## config.mk

```make
export PLATFORM = asap7
export DESIGN_NAME = target_game_ctrl
export DESIGN_NICKNAME = d
export VERILOG_FILES = /design/src/rtl/game_pkg.sv /design/src/rtl/lfsr16.sv /design/src/rtl/target_game_ctrl.sv
export SDC_FILE = /design/constraint.sdc
export NUM_CORES = 1
export LEC_CHECK = 0
export BUFFER_PORTS_ARGS = -buffer_cell BUFx3_ASAP7_75t_R
export CAP_MARGIN = 20
export CORE_UTILIZATION = 56
export CORNER = TC
export DETAILED_ROUTE_END_ITERATION = 8
export PLACE_DENSITY = 0.84
export SYNTH_ARGS = -nofsm -noshare
export SYNTH_HDL_FRONTEND = slang
export SYNTH_SLANG_ARGS = --single-unit
export TNS_END_PERCENT = 100
```

## constraint.sdc

```tcl
# times in ps, capacitances in fF
create_clock -name clk -period 390 [get_ports clk]
set_input_delay 19.5 -clock clk [delete_from_list [all_inputs] [get_ports clk]]
set_output_delay 19.5 -clock clk [all_outputs]
set_load 5 [all_outputs]
```

## src/rtl/game_pkg.sv

```systemverilog
// Shared definitions for the target-clicking game: FSM state codes, default
// parameter values, LFSR seed and a small inclusive-range helper.
package game_pkg;

  typedef logic [2:0] state_t;

  localparam state_t ST_IDLE  = 3'd0;
  localparam state_t ST_PICK  = 3'd1;
  localparam state_t ST_DRAW  = 3'd2;
  localparam state_t ST_WAIT  = 3'd3;
  localparam state_t ST_ERASE = 3'd4;
  localparam state_t ST_OVER  = 3'd5;

  localparam int DEF_COORD_W        = 11;
  localparam int DEF_X_MAX          = 639;
  localparam int DEF_Y_MAX          = 479;
  localparam int DEF_SQ_SIZE        = 20;
  localparam int DEF_TIMEOUT_INIT   = 50_000_000;
  localparam int DEF_TIMEOUT_STEP   = 5_000_000;
  localparam int DEF_TIMEOUT_MIN    = 10_000_000;
  localparam int DEF_HITS_PER_LEVEL = 5;
  localparam int DEF_LIVES          = 3;
  localparam int DEF_SCORE_W        = 7;

  localparam logic [15:0] LFSR_SEED = 16'hACE1;

  // True when v lies in [lo, lo+len-1]; 32-bit math so the upper bound cannot wrap.
  function automatic logic in_span(input logic [31:0] v, input logic [31:0] lo,
                                   input logic [31:0] len);
    return (v >= lo) && (v <= lo + len - 32'd1);
  endfunction

endpackage

```

## src/rtl/lfsr16.sv

```systemverilog
// Free-running 16-bit Fibonacci LFSR, x^16+x^14+x^13+x^11+1, one step per clock.
// Maximal-length, so starting from a non-zero seed it never reaches zero.
module lfsr16
  import game_pkg::*;
(
  input  logic        clk,
  input  logic        reset,
  output logic [15:0] out
);

  logic fb;

  assign fb = out[0] ^ out[2] ^ out[3] ^ out[5];

  always_ff @(posedge clk or posedge reset) begin
    if (reset) out <= LFSR_SEED;
    else       out <= {fb, out[15:1]};
  end

endmodule

```

## src/rtl/target_game_ctrl.sv

```systemverilog
// Target game controller: places a random square, waits for a click or timeout,
// erases it, tracks score/lives and shortens the timeout every few hits.
module target_game_ctrl
  import game_pkg::*;
#(
  parameter int COORD_W        = DEF_COORD_W,
  parameter int X_MAX          = DEF_X_MAX,
  parameter int Y_MAX          = DEF_Y_MAX,
  parameter int SQ_SIZE        = DEF_SQ_SIZE,
  parameter int TIMEOUT_INIT   = DEF_TIMEOUT_INIT,
  parameter int TIMEOUT_STEP   = DEF_TIMEOUT_STEP,
  parameter int TIMEOUT_MIN    = DEF_TIMEOUT_MIN,
  parameter int HITS_PER_LEVEL = DEF_HITS_PER_LEVEL,
  parameter int LIVES          = DEF_LIVES,
  parameter int SCORE_W        = DEF_SCORE_W
) (
  input  logic               clk,
  input  logic               reset,
  input  logic               start_game,
  input  logic               click,
  input  logic [COORD_W-1:0] click_x,
  input  logic [COORD_W-1:0] click_y,
  output logic               draw_start,
  output logic [COORD_W-1:0] draw_x0,
  output logic [COORD_W-1:0] draw_y0,
  output logic               draw_color,
  input  logic               draw_done,
  output logic [SCORE_W-1:0] score,
  output logic [1:0]         lives,
  output logic               playing,
  output logic               game_over
);

  localparam int TW = $clog2(TIMEOUT_INIT + 1);
  localparam int HW = (HITS_PER_LEVEL > 1) ? $clog2(HITS_PER_LEVEL) : 1;

  localparam logic [COORD_W-1:0] X_LIM     = COORD_W'(X_MAX - SQ_SIZE + 1);
  localparam logic [COORD_W-1:0] Y_LIM     = COORD_W'(Y_MAX - SQ_SIZE + 1);
  localparam logic [TW-1:0]      T_INIT    = TW'(TIMEOUT_INIT);
  localparam logic [TW-1:0]      T_STEP    = TW'(TIMEOUT_STEP);
  localparam logic [TW-1:0]      T_MIN     = TW'(TIMEOUT_MIN);
  localparam logic [TW:0]        LIM_FLOOR = (TW+1)'(TIMEOUT_MIN + TIMEOUT_STEP);
  localparam logic [HW-1:0]      HIT_LAST  = HW'(HITS_PER_LEVEL - 1);

  state_t             state;
  logic               pick_y;
  logic [TW-1:0]      timer;
  logic [TW-1:0]      timeout_limit;
  logic [TW-1:0]      next_limit;
  logic [HW-1:0]      hit_cnt;
  logic [15:0]        lfsr;
  logic [COORD_W-1:0] cand;
  logic               hit;
  logic               timed_out;

  lfsr16 u_lfsr (
    .clk   (clk),
    .reset (reset),
    .out   (lfsr)
  );

  assign cand      = COORD_W'(lfsr);
  assign hit       = click && (state == ST_WAIT) &&
                     in_span(32'(click_x), 32'(draw_x0), 32'(SQ_SIZE)) &&
                     in_span(32'(click_y), 32'(draw_y0), 32'(SQ_SIZE));
  assign timed_out = (timer == timeout_limit - TW'(1));
  assign playing   = (state == ST_PICK) || (state == ST_DRAW) ||
                     (state == ST_WAIT) || (state == ST_ERASE);
  assign game_over = (state == ST_OVER);

  // Step down by TIMEOUT_STEP but never below TIMEOUT_MIN.
  always_comb begin
    next_limit = T_MIN;
    if ({1'b0, timeout_limit} >= LIM_FLOOR) next_limit = timeout_limit - T_STEP;
  end

  always_ff @(posedge clk or posedge reset) begin
    if (reset) begin
      state         <= ST_IDLE;
      pick_y        <= 1'b0;
      score         <= '0;
      lives         <= 2'(LIVES);
      draw_start    <= 1'b0;
      draw_color    <= 1'b0;
      draw_x0       <= '0;
      draw_y0       <= '0;
      timer         <= '0;
      timeout_limit <= T_INIT;
      hit_cnt       <= '0;
    end else begin
      draw_start <= 1'b0;
      case (state)
        ST_IDLE, ST_OVER: begin
          if (start_game) begin
            state         <= ST_PICK;
            pick_y        <= 1'b0;
            score         <= '0;
            lives         <= 2'(LIVES);
            timeout_limit <= T_INIT;
            hit_cnt       <= '0;
          end
        end
        // x and y are drawn from consecutive LFSR values; out-of-range ones retry.
        ST_PICK: begin
          if (!pick_y) begin
            if (cand <= X_LIM) begin
              draw_x0 <= cand;
              pick_y  <= 1'b1;
            end
          end else if (cand <= Y_LIM) begin
            draw_y0    <= cand;
            pick_y     <= 1'b0;
            draw_start <= 1'b1;
            draw_color <= 1'b1;
            state      <= ST_DRAW;
          end
        end
        ST_DRAW: begin
          if (draw_done) begin
            timer <= '0;
            state <= ST_WAIT;
          end
        end
        ST_WAIT: begin
          timer <= timer + TW'(1);
          if (hit) begin
            if (score != '1) score <= score + SCORE_W'(1);
            if (hit_cnt == HIT_LAST) begin
              hit_cnt       <= '0;
              timeout_limit <= next_limit;
            end else begin
              hit_cnt <= hit_cnt + HW'(1);
            end
            draw_start <= 1'b1;
            draw_color <= 1'b0;
            state      <= ST_ERASE;
          end else if (timed_out) begin
            lives      <= lives - 2'd1;
            draw_start <= 1'b1;
            draw_color <= 1'b0;
            state      <= ST_ERASE;
          end
        end
        ST_ERASE: begin
          if (draw_done) state <= (lives == 2'd0) ? ST_OVER : ST_PICK;
        end
        default: state <= ST_IDLE;
      endcase
    end
  end

endmodule

```

# After elaboration in Yosys (flattened, before gate mapping)
# Cells that the tools add are included.
dict set report totals {
  elab_cells 120
  input_bits 27
  ff_bits 108
  out_inout_bits 35
}
dict set report classes {
  n_bitwise 4
  muxes 43
  n_lt_le_gt_ge 7
  eq_ne 19
  n_reduce_logical 25
  n_addsub 10
}
# cell count
set ops {}
lappend ops {{$mux 26} 5}
lappend ops {{$pmux 26 s2} 2}
lappend ops {{$le 11x32->1} 2}
lappend ops {{$mux 3} 11}
lappend ops {{$add 26x1->26 const B} 1}
lappend ops {{$eq 26x26->1} 1}
lappend ops {{$ge 26x24->1 const B} 1}
lappend ops {{$sub 12x1->13 const B} 2}
lappend ops {{$sub 26x1->26 const B} 1}
lappend ops {{$sub 26x23->26 const B} 1}
lappend ops {{$add 11x5->12 const B} 2}
lappend ops {{$ge 11x11->1} 2}
lappend ops {{$mux 7} 3}
lappend ops {{$reduce_and 4->1} 4}
lappend ops {{$pmux 3 s5} 1}
lappend ops {{$ne 2x2->1 const B} 7}
lappend ops {{$pmux 7 s2} 1}
lappend ops {{$mux 1} 12}
lappend ops {{$le 11x10->1 const B} 1}
lappend ops {{$le 11x9->1 const B} 1}
lappend ops {{$eq 3x3->1 const B} 3}
lappend ops {{$reduce_and 3->1} 3}
lappend ops {{$reduce_bool 2->1} 4}
lappend ops {{$add 7x1->7 const B} 1}
lappend ops {{other kinds (20)} 36}

# Logic depth before layout (Yosys ltp)
# Gate-level depths: netlist (run 1).
dict set report logic_depth {
  word_depth 8
  mapped_depth 13
}

# Hierarchy
# Synthesis (run 1) repeated with hierarchy kept, for this count alone.
dict set report hier_totals {
  hier_cells 808
  area_unflattened_um2 110.181
}
# module n_inst area_each_um2 cells_each
set by_module_without_submodules {}
lappend by_module_without_submodules {target_game_ctrl 1 102.804 771}
lappend by_module_without_submodules {lfsr16 1 7.377 37}

# Worst setup path after synthesis (run 1)
# No wires, ideal clock.
dict set report synth_timing {
  path_type {register to register}
  from {register timer[0]}
  to {register timer[24]}
  n_path_buf 0
  arrival_ps 415.5
  path_slack_ps -44.2
  setup_ps 18.8
  stages_incl_launch_ff 10
  cell_sequence {DFFASRHQNx1 OR4x1 OR4x1 OR3x1 OR3x1 OR2x2 OR3x1 OR3x1 XNOR2x2 AND2x2}
}
dict set report synth_via {
  elab_chain_cells 2
}
# element line_no
set synth_lines {}
lappend synth_lines {{start: declaration} target_game_ctrl.sv:47} ;# logic [TW-1:0] timer;
lappend synth_lines {{start signal: assignment} target_game_ctrl.sv:125} ;# timer <= timer + TW'(1);
lappend synth_lines {{$add 26x1->26} target_game_ctrl.sv:125}
lappend synth_lines {{$pmux 26 s2} target_game_ctrl.sv:92} ;# case (state)
# Every way passes these cells.
# A chain may end at the register's enable or synchronous reset.

# Worst setup path after layout (run 1)
dict set report layout_timing {
  from {register timeout_limit[6]}
  to {register lives[1]}
}
dict set report layout_via {
  elab_chain_cells 4
}
# element line_no
set layout_lines {}
lappend layout_lines {{start: declaration} target_game_ctrl.sv:48} ;# logic [TW-1:0] timeout_limit;
lappend layout_lines {{start signal: assignment} target_game_ctrl.sv:130} ;# timeout_limit <= next_limit;
lappend layout_lines {{$sub 26x1->26} target_game_ctrl.sv:66} ;# assign timed_out = (timer == timeout_limit - TW'(1));
lappend layout_lines {{$eq 26x26->1} target_game_ctrl.sv:66}
lappend layout_lines {{$ne 2x2->1 (no source line)} n/a}
lappend layout_lines {{$reduce_and 4->1 (no source line)} n/a}
lappend layout_lines {{end signal: assignment} target_game_ctrl.sv:82} ;# lives <= 2'(LIVES);
lappend layout_lines {{end signal: assignment} target_game_ctrl.sv:98} ;# lives <= 2'(LIVES);
lappend layout_lines {{end signal: assignment} target_game_ctrl.sv:138} ;# lives <= lives - 2'd1;
lappend layout_lines {{end: declaration} target_game_ctrl.sv:29} ;# output logic [1:0] lives,
# Every way passes these cells.

==> impl_metrics.json, run 1 <==
{
  "status": "finished with violations",
  "failed_checks": "setup timing",
  "hold_viol": 0,
  "syn_area_per_cell_um2": 0.133,
  "die-area_um2": 263,
  "syn-instance-count": 852,
  "hp-class": "input port to flop",
  "routed-wl-m3_um": 1330,
  "clkPwrFrac_pct": 9.4,
  "drc": 0,
  "power_frac_seq_pct": 21.8,
  "drtIter0Drc": 297,
  "core-area_um2": 199,
  "ant_nets": 0,
  "fin_crit_ps": 420,
  "post-route-period-util_pct": 108,
  "r2r_end": "lives[1]$_DFFE_PP1P_",
  "diodes": 0,
  "rr_startpoint": "timeout_limit[6]$_DFFE_PP0P_",
  "nNetsFinal": 1157,
  "worstSetupPathType": "flop to flop",
  "pwr-share-comb_pct": 68.8,
  "synth.area.top_cells": "DFFASRHQNx1, AO21x1, AND3x1, OA21x2, XNOR2x2",
  "dr.pass1.iters": 4,
  "grt_setup_unrepaired": "yes",
  "max-slew-margin-rel_pct": 67.3,
  "die_w_um": 16.2,
  "synth_most_common_cell": "DFFASRHQNx1",
  "grt_overflow": 0,
  "whs_ps": 7.29,
  "ioPinCount": 62,
  "critPathMaxFanout": 5,
  "vias": 9033,
  "cts_num_sinks": 102,
  "p_int_mw": 1.02,
  "place_hpwl_um": 1880,
  "syn-cell-area_um2": 113,
  "fmax_mhz": 2380,
  "dp_slack_ps": -29.5,
  "grt_max_degree": 42,
  "min_from": "draw_done",
  "cts_inserted_buffers": 9,
  "utilization_pct": 69.5,
  "route.m4.wl_um": 246,
  "port_buffers": 61,
  "power.share.switching_pct": 42.6,
  "setup_slack_ps": -30.4,
  "synth_top_cell_by_area": "DFFASRHQNx1",
  "whs_endpoint": "timer[0]$_DFFE_PP0P_",
  "start_kind": "flop",
  "path_common_cell": "AND5x2",
  "clk_latency_ps": 68,
  "num_rows": 52,
  "drive_gt1_share_pct": 41.8,
  "leakagePower_nw": 116,
  "async_reset_ff_share_pct": 100,
  "path_delay_family": "simple AND/OR/NAND/NOR gates",
  "synth_top_area_share_pct": 34.1,
  "grt_usage_pct": 11.3,
  "synth_seq_area_share_pct": 34.1,
  "gp_congestion": 0.618,
  "final-setup-viol-count": 39,
  "reg2reg_slack_ps": -30,
  "path_clk_slew_ps": 31,
  "cts_root_buffer": "BUFx4",
  "syn_to_final_growth_pct": 22.1,
  "ff2ff_path_depth": 11,
  "critPathCaptureType": "flop",
  "ys_seq_elements": 102,
  "power-per-cell-area_nw_per_um2": 12800,
  "synth-main-ff-cell": "DFFASRHQNx1",
  "critPathSlowestCell": "DFFASRHQNx1",
  "critPathLaunch": "timeout_limit[6]$_DFFE_PP0P_",
  "cts_tree": "built",
  "hold_depth": 4,
  "wl_per_cell_um": 1.97,
  "final.setup_skew_ps": 5.81,
  "synth_warnings": 1,
  "crit_path_max_incr_delay_ps": 68,
  "dieHeight_um": 16.2,
  "viasPerCell": 7.29,
  "worst_pin_slew_ps": 105,
  "synth.distinct_cells": 44,
  "cap_violations": 0,
  "path_cells": "AND4x2, BUFx6f, AND3x4, XNOR2x1, AND5x2, AND5x2, AND5x2, NOR2x1, AO21x2, OR4x1, OA211x2",
  "switching_power_uw": 754,
  "ys_top_cells_by_count": "DFFASRHQNx1, INVx1, AO21x1",
  "required_ps": 453,
  "routed_wl_um": 2450,
  "grt_pass1_vias": 8283,
  "peakVddDrop_v": 0.00474,
  "start_util_pct": 56.9,
  "htree_levels": 3,
  "m2_length_um": 806,
  "crit_arrival_ps": 483,
  "maxSlewViolCount": 0,
  "crit_buf_inv": 1,
  "grt_pass1_wl_um": 3910,
  "clk_path_buf_depth": 2
}
-- flip-flops by register name, indices dropped and copies added, names as in the netlist --
signal         cells
state              3
draw_start         1
draw_y0           11
draw_x0           11
draw_color         1
score              7
u_lfsr.out        16
hit_cnt            3
timer             26
lives              2
pick_y             1
timeout_limit     20
-- how the worst max path moves through the flow --
stage,to,slack [ps],cells past startpoint
after detailed placement,timeout_limit[16]$_DFFE_PP0P_,-30,11
after global placement,lives[1]$_DFFE_PP1P_,-23,11
after CTS,lives[1]$_DFFE_PP1P_,-27,11
after floorplan,timer[24]$_DFFE_PP0P_,-44,9
after global routing,timeout_limit[11]$_DFFE_PP0P_,-40,12
final,lives[1]$_DFFE_PP1P_,-30,11
-- power by group through the flow --
stage	clock network, mW	logic, mW	registers [mW]
floorplan	0	0.884	0.400
global placement	0	1.17	0.389
detailed placement	0	1.18	0.391
CTS	0.166	1.21	0.386
global route	0.176	1.26	0.390
finish	0.166	1.22	0.386
-- repair_timing --
item,4_1_cts,5_1_grt
gates cloned,3,0
endpoints found under the setup margin,38,40
pin swaps,37,11
hold buffers,5,0
setup buffers,13,2
resized for setup,6,4
hold endpoints to repair,25,0
-- routing by layer --
metal	up-vias	share of wire (%)	global-route usage [%]
M6	0	0	0
M7	-	0	0
M3	587	54	25.1
M4	62	10	2.03
M2	4924	33	24.7
M1	3460	-	-
M5	0	2.7	3.04
-- cell type report --
| cell class | count | area, um^2 |
|---|---|---|
| Fill cell | 961 | 60.9 |
| Tie cell | 102 | 4.46 |
| Tap cell | 104 | 3.03 |
| Inverter | 90 | 3.98 |
| Timing Repair Buffer | 213 | 19.3 |
| Multi-Input combinational cell | 612 | 67.5 |
| Sequential cell | 102 | 38.7 |
| Clock inverter | 5 | 0.408 |
| Clock buffer | 11 | 1.17 |
-- layout by cell type (no fill, tap or decap), types with 8 or more instances in the layout --
| cell type | Yosys | layout |
|---|---|---|
| AOI21x1 | 16 | 16 |
| BUFx6f | 3 | 12 |
| INVx1 | 90 | 88 |
| OR3x1 | 42 | 42 |
| AND3x1 | 61 | 60 |
| OR4x1 | 14 | 14 |
| BUFx3 | 10 | 195 |
| DFFASRHQNx1 | 102 | 102 |
| NOR2x1 | 26 | 26 |
| XOR2x2 | 26 | 26 |
| TIEHIx1 | 1 | 102 |
| AO21x1 | 88 | 84 |
| AOI211x1 | 8 | 8 |
| MAJx2 | 9 | 9 |
| BUFx4 | 0 | 9 |
| OR2x2 | 26 | 26 |
| OA211x2 | 29 | 29 |
| OAI21x1 | 21 | 21 |
| OA21x2 | 50 | 51 |
| NAND2x1 | 37 | 37 |
| AO221x1 | 13 | 13 |
| AND4x1 | 18 | 16 |
| AND2x2 | 42 | 42 |
| XNOR2x2 | 28 | 28 |
-- tightest hold or removal path: stages --
cell and delay [ps]:
BUFx3 15, OAI21x1 13, BUFx3 23, OA21x2 24
-- logic make-up after synthesis --
| logic type | share of synthesized area, % |
|---|---|
| adder cells (fa/ha/maj) | 1.04 |
| XOR/XNOR | 7.95 |
| AND/OR/NAND/NOR | 23.9 |
| buffers and inverters | 6.98 |
| other | 0.0386 |
| flip-flops | 34.1 |
| AO/OA/AOI/OAI | 26.0 |
-- through the flow --
stage	cell area, um^2	TNS (ps)	power, mW	std cells
floorplan	118	-683	1.28	953
global placement	134	-415	1.56	1200
detailed placement	134	-631	1.57	1200
CTS	138	-559	1.76	1237
global route	139	-1139	1.83	1239
finish	139	-693	1.77	1239
Note: power is estimated with default switching activity, not from simulation.
==> inputs of run 2 (changes only) <==
--- a/config.mk
+++ b/config.mk
@@ -10,6 +10,7 @@
 export CORE_UTILIZATION = 56
 export CORNER = TC
 export DETAILED_ROUTE_END_ITERATION = 8
+export GPL_TIMING_DRIVEN = 0
 export PLACE_DENSITY = 0.84
 export SYNTH_ARGS = -nofsm -noshare
 export SYNTH_HDL_FRONTEND = slang
==> impl_metrics.json, run 2 (synthesis results as in run 1) <==
{
  "status": "finished with violations",
  "failed_checks": "setup timing",
  "worstSetupPathType": "flop to flop",
  "fmax_mhz": 2310,
  "top_regs": "timer (26), timeout_limit (20), u_lfsr.out (16)",
  "gp_congestion": 0.584,
  "final_area_um2": 135,
  "path_cells": "BUFx6f, AO211x2, BUFx6f, AO21x1, OA211x2, OA21x2, AO221x1, OAI21x1, AO21x2, AND4x2, BUFx6f, AND3x1, OR2x2",
  "largest_reg_flops": 26,
  "hold_viol": 0,
  "crit_buf_inv": 3,
  "ff2ff_path_depth": 13,
  "critPathSlowestCell": "DFFASRHQNx1",
  "cts_inserted_buffers": 9,
  "syn_to_final_growth_pct": 19.2,
  "cts_num_sinks": 102,
  "grt_max_degree": 41,
  "dieHeight_um": 16.2,
  "dr.pass1.iters": 4,
  "worst_pin_slew_ps": 147,
  "crit_arrival_ps": 485,
  "reg2reg_slack_ps": -43,
  "final_common_cell": "BUFx3",
  "power-per-cell-area_nw_per_um2": 12800,
  "placedInstanceArea_um2": 127,
  "whs_ps": 6.24,
  "rr_startpoint": "draw_x0[0]$_DFFE_PP0P_",
  "max-slew-margin-rel_pct": 54.0,
  "num_rows": 52,
  "grt_overflow": 0,
  "hp-class": "input port to async pin",
  "cts_tree": "built",
  "regMostFlops": "timer",
  "grt_setup_unrepaired": "yes",
  "start_kind": "flop",
  "drive_gt1_share_pct": 39.4,
  "leakagePower_nw": 111,
  "vias": 8824,
  "drtIter0Drc": 209,
  "core-area_um2": 199,
  "grt_usage_pct": 11.1,
  "utilization_pct": 67.8,
  "clk_path_buf_depth": 2,
  "final-setup-viol-count": 39,
  "die-area_um2": 263,
  "path_delay_family": "compound AO/OA/AOI/OAI gates",
  "crit_path_max_incr_delay_ps": 67,
  "clk_latency_ps": 68,
  "required_ps": 442,
  "peakVddDrop_v": 0.00450,
  "drc": 0,
  "path_clk_slew_ps": 29,
  "port_buffers": 58,
  "maxSlewViolCount": 0,
  "final_cell_mix": "BUFx3, DFFASRHQNx1, TIEHIx1",
  "diodes": 0,
  "path_common_cell": "BUFx6f",
  "cap_violations": 0,
  "viasPerCell": 7.38,
  "fin_crit_ps": 433,
  "ant_nets": 0,
  "wl_per_cell_um": 2.00,
  "setup_slack_ps": -42.6,
  "critPathMaxFanout": 10,
  "ioPinCount": 62,
  "dp_slack_ps": -70.1,
  "grt_pass1_wl_um": 3870,
  "routed_wl_um": 2390,
  "r2r_end": "timeout_limit[24]$_DFFE_PP0P_",
  "start_util_pct": 56.9,
  "critPathCaptureType": "flop",
  "die_w_um": 16.2,
  "post-route-period-util_pct": 111,
  "htree_levels": 3,
  "place_hpwl_um": 1740,
  "grt_pass1_vias": 8119,
  "final.setup_skew_ps": 5.60,
  "cts_root_buffer": "BUFx4",
  "nNetsFinal": 1113
}
## run 2: layout make-up
type / count / area [um^2]
repair buffers: 124 / 11.7
clock buffers: 12 / 1.40
flip-flops and latches: 102 / 38.7
fillers: 984 / 64.3
inverters: 90 / 3.99
clock inverters: 4 / 0.335
tie cells: 102 / 4.46
plain buffers: 46 / 4.36
well taps: 104 / 3.03
multi-input cells: 611 / 67.1
## run 2: power by group
part / internal, mW / switching, mW / total, mW / leakage, nW
clock network: 0.0705 / 0.105 / 0.176 / 2.14
registers: 0.329 / 0.0615 / 0.391 / 16.3
logic: 0.583 / 0.576 / 1.16 / 92.1
total: 0.983 / 0.743 / 1.73 / 111
## run 2: worst max path at each step
stage                                               end  slack [ps]                    startpoint  cells after the start
after floorplan                   timer[24]$_DFFE_PP0P_         -44          timer[0]$_DFFE_PP0P_                      9
after global placement            timer[24]$_DFFE_PP0P_         -67          timer[0]$_DFFE_PP0P_                      9
after detailed placement  timeout_limit[24]$_DFFE_PP0P_         -70        draw_x0[3]$_DFFE_PP0P_                     11
after CTS                          lives[1]$_DFFE_PP1P_         -40  timeout_limit[9]$_DFFE_PP0P_                     12
after global routing      timeout_limit[24]$_DFFE_PP0P_         -52        draw_x0[0]$_DFFE_PP0P_                     12
final                     timeout_limit[24]$_DFFE_PP0P_         -43        draw_x0[0]$_DFFE_PP0P_                     13
## run 2: worst reg2reg max path, delay by kind of cell, from the launching register on
| family | cells | stage delay [ps] |
|---|---|---|
| buf+inv | 3 | 75 |
| flops | 1 | 67 |
| simple gates | 3 | 84 |
| compound gates | 7 | 192 |
## run 2: through the flow
step | TNS, ps | power [mW] | std cells
2_1_floorplan | -683 | 1.28 | 953
3_3_place_gp | -1772 | 1.43 | 1115
3_5_place_dp | -1948 | 1.45 | 1117
4_1_cts | -1071 | 1.72 | 1191
5_1_grt | -1655 | 1.78 | 1195
6_report | -1254 | 1.73 | 1195
## run 2: timing repair
action,in CTS,in global routing
setup buffers,54,6
hold buffers,2,0
resized for setup,17,3
endpoints found under the hold margin,39,0
setup endpoints to repair,42,40
gates cloned,3,0
pin swaps,23,19
## run 2: routing by layer
metal	global-route usage, %	up-vias	wire length, um
M4	2.97	41	248
M7	0	-	0
M2	24.2	4870	791
M1	-	3367	-
M6	0	0	0
M5	1.63	0	38
M3	24.8	546	1310
==> inputs of run 3 (changes only) <==
--- a/config.mk
+++ b/config.mk
@@ -7,12 +7,15 @@
 export LEC_CHECK = 0
 export BUFFER_PORTS_ARGS = -buffer_cell BUFx3_ASAP7_75t_R
 export CAP_MARGIN = 20
-export CORE_UTILIZATION = 56
+export CORE_ASPECT_RATIO = 0.6
+export CORE_UTILIZATION = 60
 export CORNER = TC
 export DETAILED_ROUTE_END_ITERATION = 8
 export GPL_TIMING_DRIVEN = 0
-export PLACE_DENSITY = 0.84
+export PLACE_DENSITY = 0.85
 export SYNTH_ARGS = -nofsm -noshare
 export SYNTH_HDL_FRONTEND = slang
+export SYNTH_HIERARCHICAL = 1
+export SYNTH_MINIMUM_KEEP_SIZE = 0
 export SYNTH_SLANG_ARGS = --single-unit
 export TNS_END_PERCENT = 100
==> constraint.sdc (replaced) <==
# times in ps, capacitances in fF
create_clock -name clk -period 518 [get_ports clk]
set_input_delay 25.9 -clock clk [delete_from_list [all_inputs] [get_ports clk]]
set_output_delay 25.9 -clock clk [all_outputs]
set_load 5 [all_outputs]
==> impl_metrics.json, run 3 <==
{
  "route.m4.wl_um": 302,
  "synth_top_cell_by_area": "DFFASRHQNx1",
  "fin_setup_tns_ps": 0,
  "post-route-period-util_pct": 96.3,
  "synth-main-ff-cell": "DFFASRHQNx1",
  "status": "finished clean",
  "start_kind": "flop",
  "grt_pass1_wl_um": 3420,
  "cts_num_sinks": 102,
  "drive_gt1_share_pct": 34.8,
  "path_cells": "BUFx3, AND4x1, AND4x1, BUFx2, AND3x1, XNOR2x2, OR4x1, OR4x1, OA21x2, AO21x1, OR4x1, OA21x2",
  "syn_to_final_growth_pct": 13.7,
  "seq_area_um2": 38.7,
  "maxSlewViolCount": 0,
  "wl_per_cell_um": 1.98,
  "synthXorXnorAreaFrac_pct": 10.7,
  "diodes": 0,
  "gp_congestion": 0.563,
  "final_cell_mix": "DFFASRHQNx1, TIEHIx1, INVx1",
  "final-setup-viol-count": 0,
  "critPathMaxFanout": 10,
  "synth_most_common_cell": "DFFASRHQNx1",
  "num_rows": 38,
  "clk_latency_ps": 72,
  "worstSetupPathType": "flop to flop",
  "cts_setup_buffers": 0,
  "grt_overflow": 0,
  "grt_setup_unrepaired": "no",
  "cts_hold_buf": 5,
  "cap_violations": 0,
  "viasPerCell": 7.58,
  "fin_crit_ps": 499,
  "regMostFlops": "timer",
  "synth_warnings": 33,
  "required_ps": 586,
  "routed_wl_um": 2110,
  "final_area_um2": 125,
  "synth.distinct_cells": 44,
  "largest_reg_flops": 26,
  "ff2ff_path_depth": 12,
  "cts_tree": "built",
  "synth_fa_ha_area_share_pct": 1.31,
  "ioPinCount": 62,
  "syn-cell-area_um2": 110,
  "path_delay_family": "simple AND/OR/NAND/NOR gates",
  "die_w_um": 19.5,
  "synth_seq_area_share_pct": 35.1,
  "nNetsFinal": 1012,
  "synth-compound-area-share_pct": 23.0,
  "multi_input_area_um2": 63.7,
  "power-per-cell-area_nw_per_um2": 11000,
  "syn-instance-count": 808,
  "fillers": 945,
  "start_util_pct": 61.6,
  "die-area_um2": 244,
  "crit_path_max_incr_delay_ps": 65,
  "worst_pin_slew_ps": 163,
  "critPathCaptureType": "flop",
  "grt_max_degree": 40,
  "m2_length_um": 886,
  "crit_arrival_ps": 567,
  "routed-wl-m3_um": 892,
  "synth_comb_area_leader": "compound AO/OA/AOI/OAI gates",
  "reg2reg_slack_ps": 19,
  "whs_ps": 6.02,
  "drtIter0Drc": 192,
  "port_buffers": 59,
  "max-slew-margin-rel_pct": 49.2,
  "r2r_end": "lives[1]$_DFFE_PP1P_",
  "place_hpwl_um": 1640,
  "grt_pass1_vias": 7017,
  "cts_resized": 0,
  "top_regs": "timer (26), timeout_limit (20), u_lfsr/out (16)",
  "cts_root_buffer": "BUFx4",
  "final.setup_skew_ps": 7.46,
  "synth_top_area_share_pct": 35.1,
  "rr_startpoint": "timeout_limit[7]$_DFFE_PP1P_",
  "peakVddDrop_v": 0.00296,
  "drc": 0,
  "ys_top_cells_by_count": "DFFASRHQNx1, INVx1, NAND2x1",
  "core-area_um2": 179,
  "ant_nets": 0,
  "leakagePower_nw": 94.3,
  "clk_path_buf_depth": 2,
  "path_clk_slew_ps": 34,
  "crit_buf_inv": 2,
  "hp-class": "input port to async pin",
  "critPathSlowestCell": "DFFASRHQNx1",
  "dieHeight_um": 12.5,
  "hold_viol": 0,
  "syn_area_per_cell_um2": 0.136,
  "ys_seq_elements": 102,
  "fmax_mhz": 2000,
  "vias": 8085,
  "path_common_cell": "OR4x1",
  "htree_levels": 3,
  "synth.area.top_cells": "DFFASRHQNx1, XNOR2x2, NAND2x1, AND2x2, AO21x1",
  "grt_usage_pct": 10.8,
  "cts_inserted_buffers": 9,
  "dr.pass1.iters": 3,
  "async_reset_ff_share_pct": 100,
  "synthSimpleGateAreaFrac_pct": 22.9,
  "utilization_pct": 70.0,
  "placedInstanceArea_um2": 123
}
## run 3: how the worst max path moves through the flow
stage | cells past startpoint | to | start
after floorplan | 12 | lives[1]$_DFFE_PP1P_ | timeout_limit[7]$_DFFE_PP1P_
after global placement | 2 | timeout_limit[23]$_DFFE_PP1P_ | reset
after detailed placement | 12 | lives[1]$_DFFE_PP1P_ | timeout_limit[7]$_DFFE_PP1P_
after CTS | 12 | lives[1]$_DFFE_PP1P_ | timeout_limit[7]$_DFFE_PP1P_
after global routing | 12 | lives[1]$_DFFE_PP1P_ | timeout_limit[7]$_DFFE_PP1P_
final | 12 | lives[1]$_DFFE_PP1P_ | timeout_limit[7]$_DFFE_PP1P_
## run 3: worst register-to-register path, stage by stage, from the launching register on
cell,delay [ps]
DFFASRHQNx1,65
BUFx3,33
AND4x1,57
AND4x1,40
BUFx2,31
AND3x1,32
XNOR2x2,36
OR4x1,35
OR4x1,43
OA21x2,28
AO21x1,35
OR4x1,43
OA21x2,18
## run 3: power by group
part	switching [mW]	internal, mW	leakage, nW	total [mW]
Clock	0.0945	0.0428	2.27	0.137
Combinational	0.459	0.443	75.8	0.903
Sequential	0.0701	0.272	16.3	0.342
## run 3: stage by stage
step	std cells	power [mW]	worst slack, ps
final	1066	1.38	19.0
after global routing	1066	1.43	3.28
after CTS	1066	1.38	19.9
after detailed placement	1045	1.24	26.4
after global placement	1043	1.23	21.2
after floorplan	908	1.11	57.3
## run 3: layout make-up
class | instances | area share (%)
tie | 102 | 3.56
sequential | 102 | 30.9
timing repair buffer | 66 | 5.02
multi-input combinational | 574 | 50.9
clock buffer | 9 | 0.733
clock inverter | 7 | 1.01
buffer | 43 | 3.12
inverter | 87 | 3.06
tap | 76 | 1.77
## run 3: logic make-up (layout without fill, tap and decap cells)
group                      count (synthesis)  count (layout)
xor gates and xnor gates                  73              73
AOI/OAI and AO/OA                        215             215
and+or+nand+nor                          275             275
other                                      2             102
buffers and inverters                    130             212
adders and majority gates                 11              11
DFF                                      102             102
## run 3: per-layer routing
layer | track usage (%) | up-vias | share of wire, %
M3 | 17.9 | 536 | 42
M4 | 3.93 | 44 | 14
M1 | - | 3039 | -
M6 | 0 | 0 | 0
M5 | 1.51 | 0 | 1.5
M7 | 0 | - | 0
M2 | 29.8 | 4466 | 42
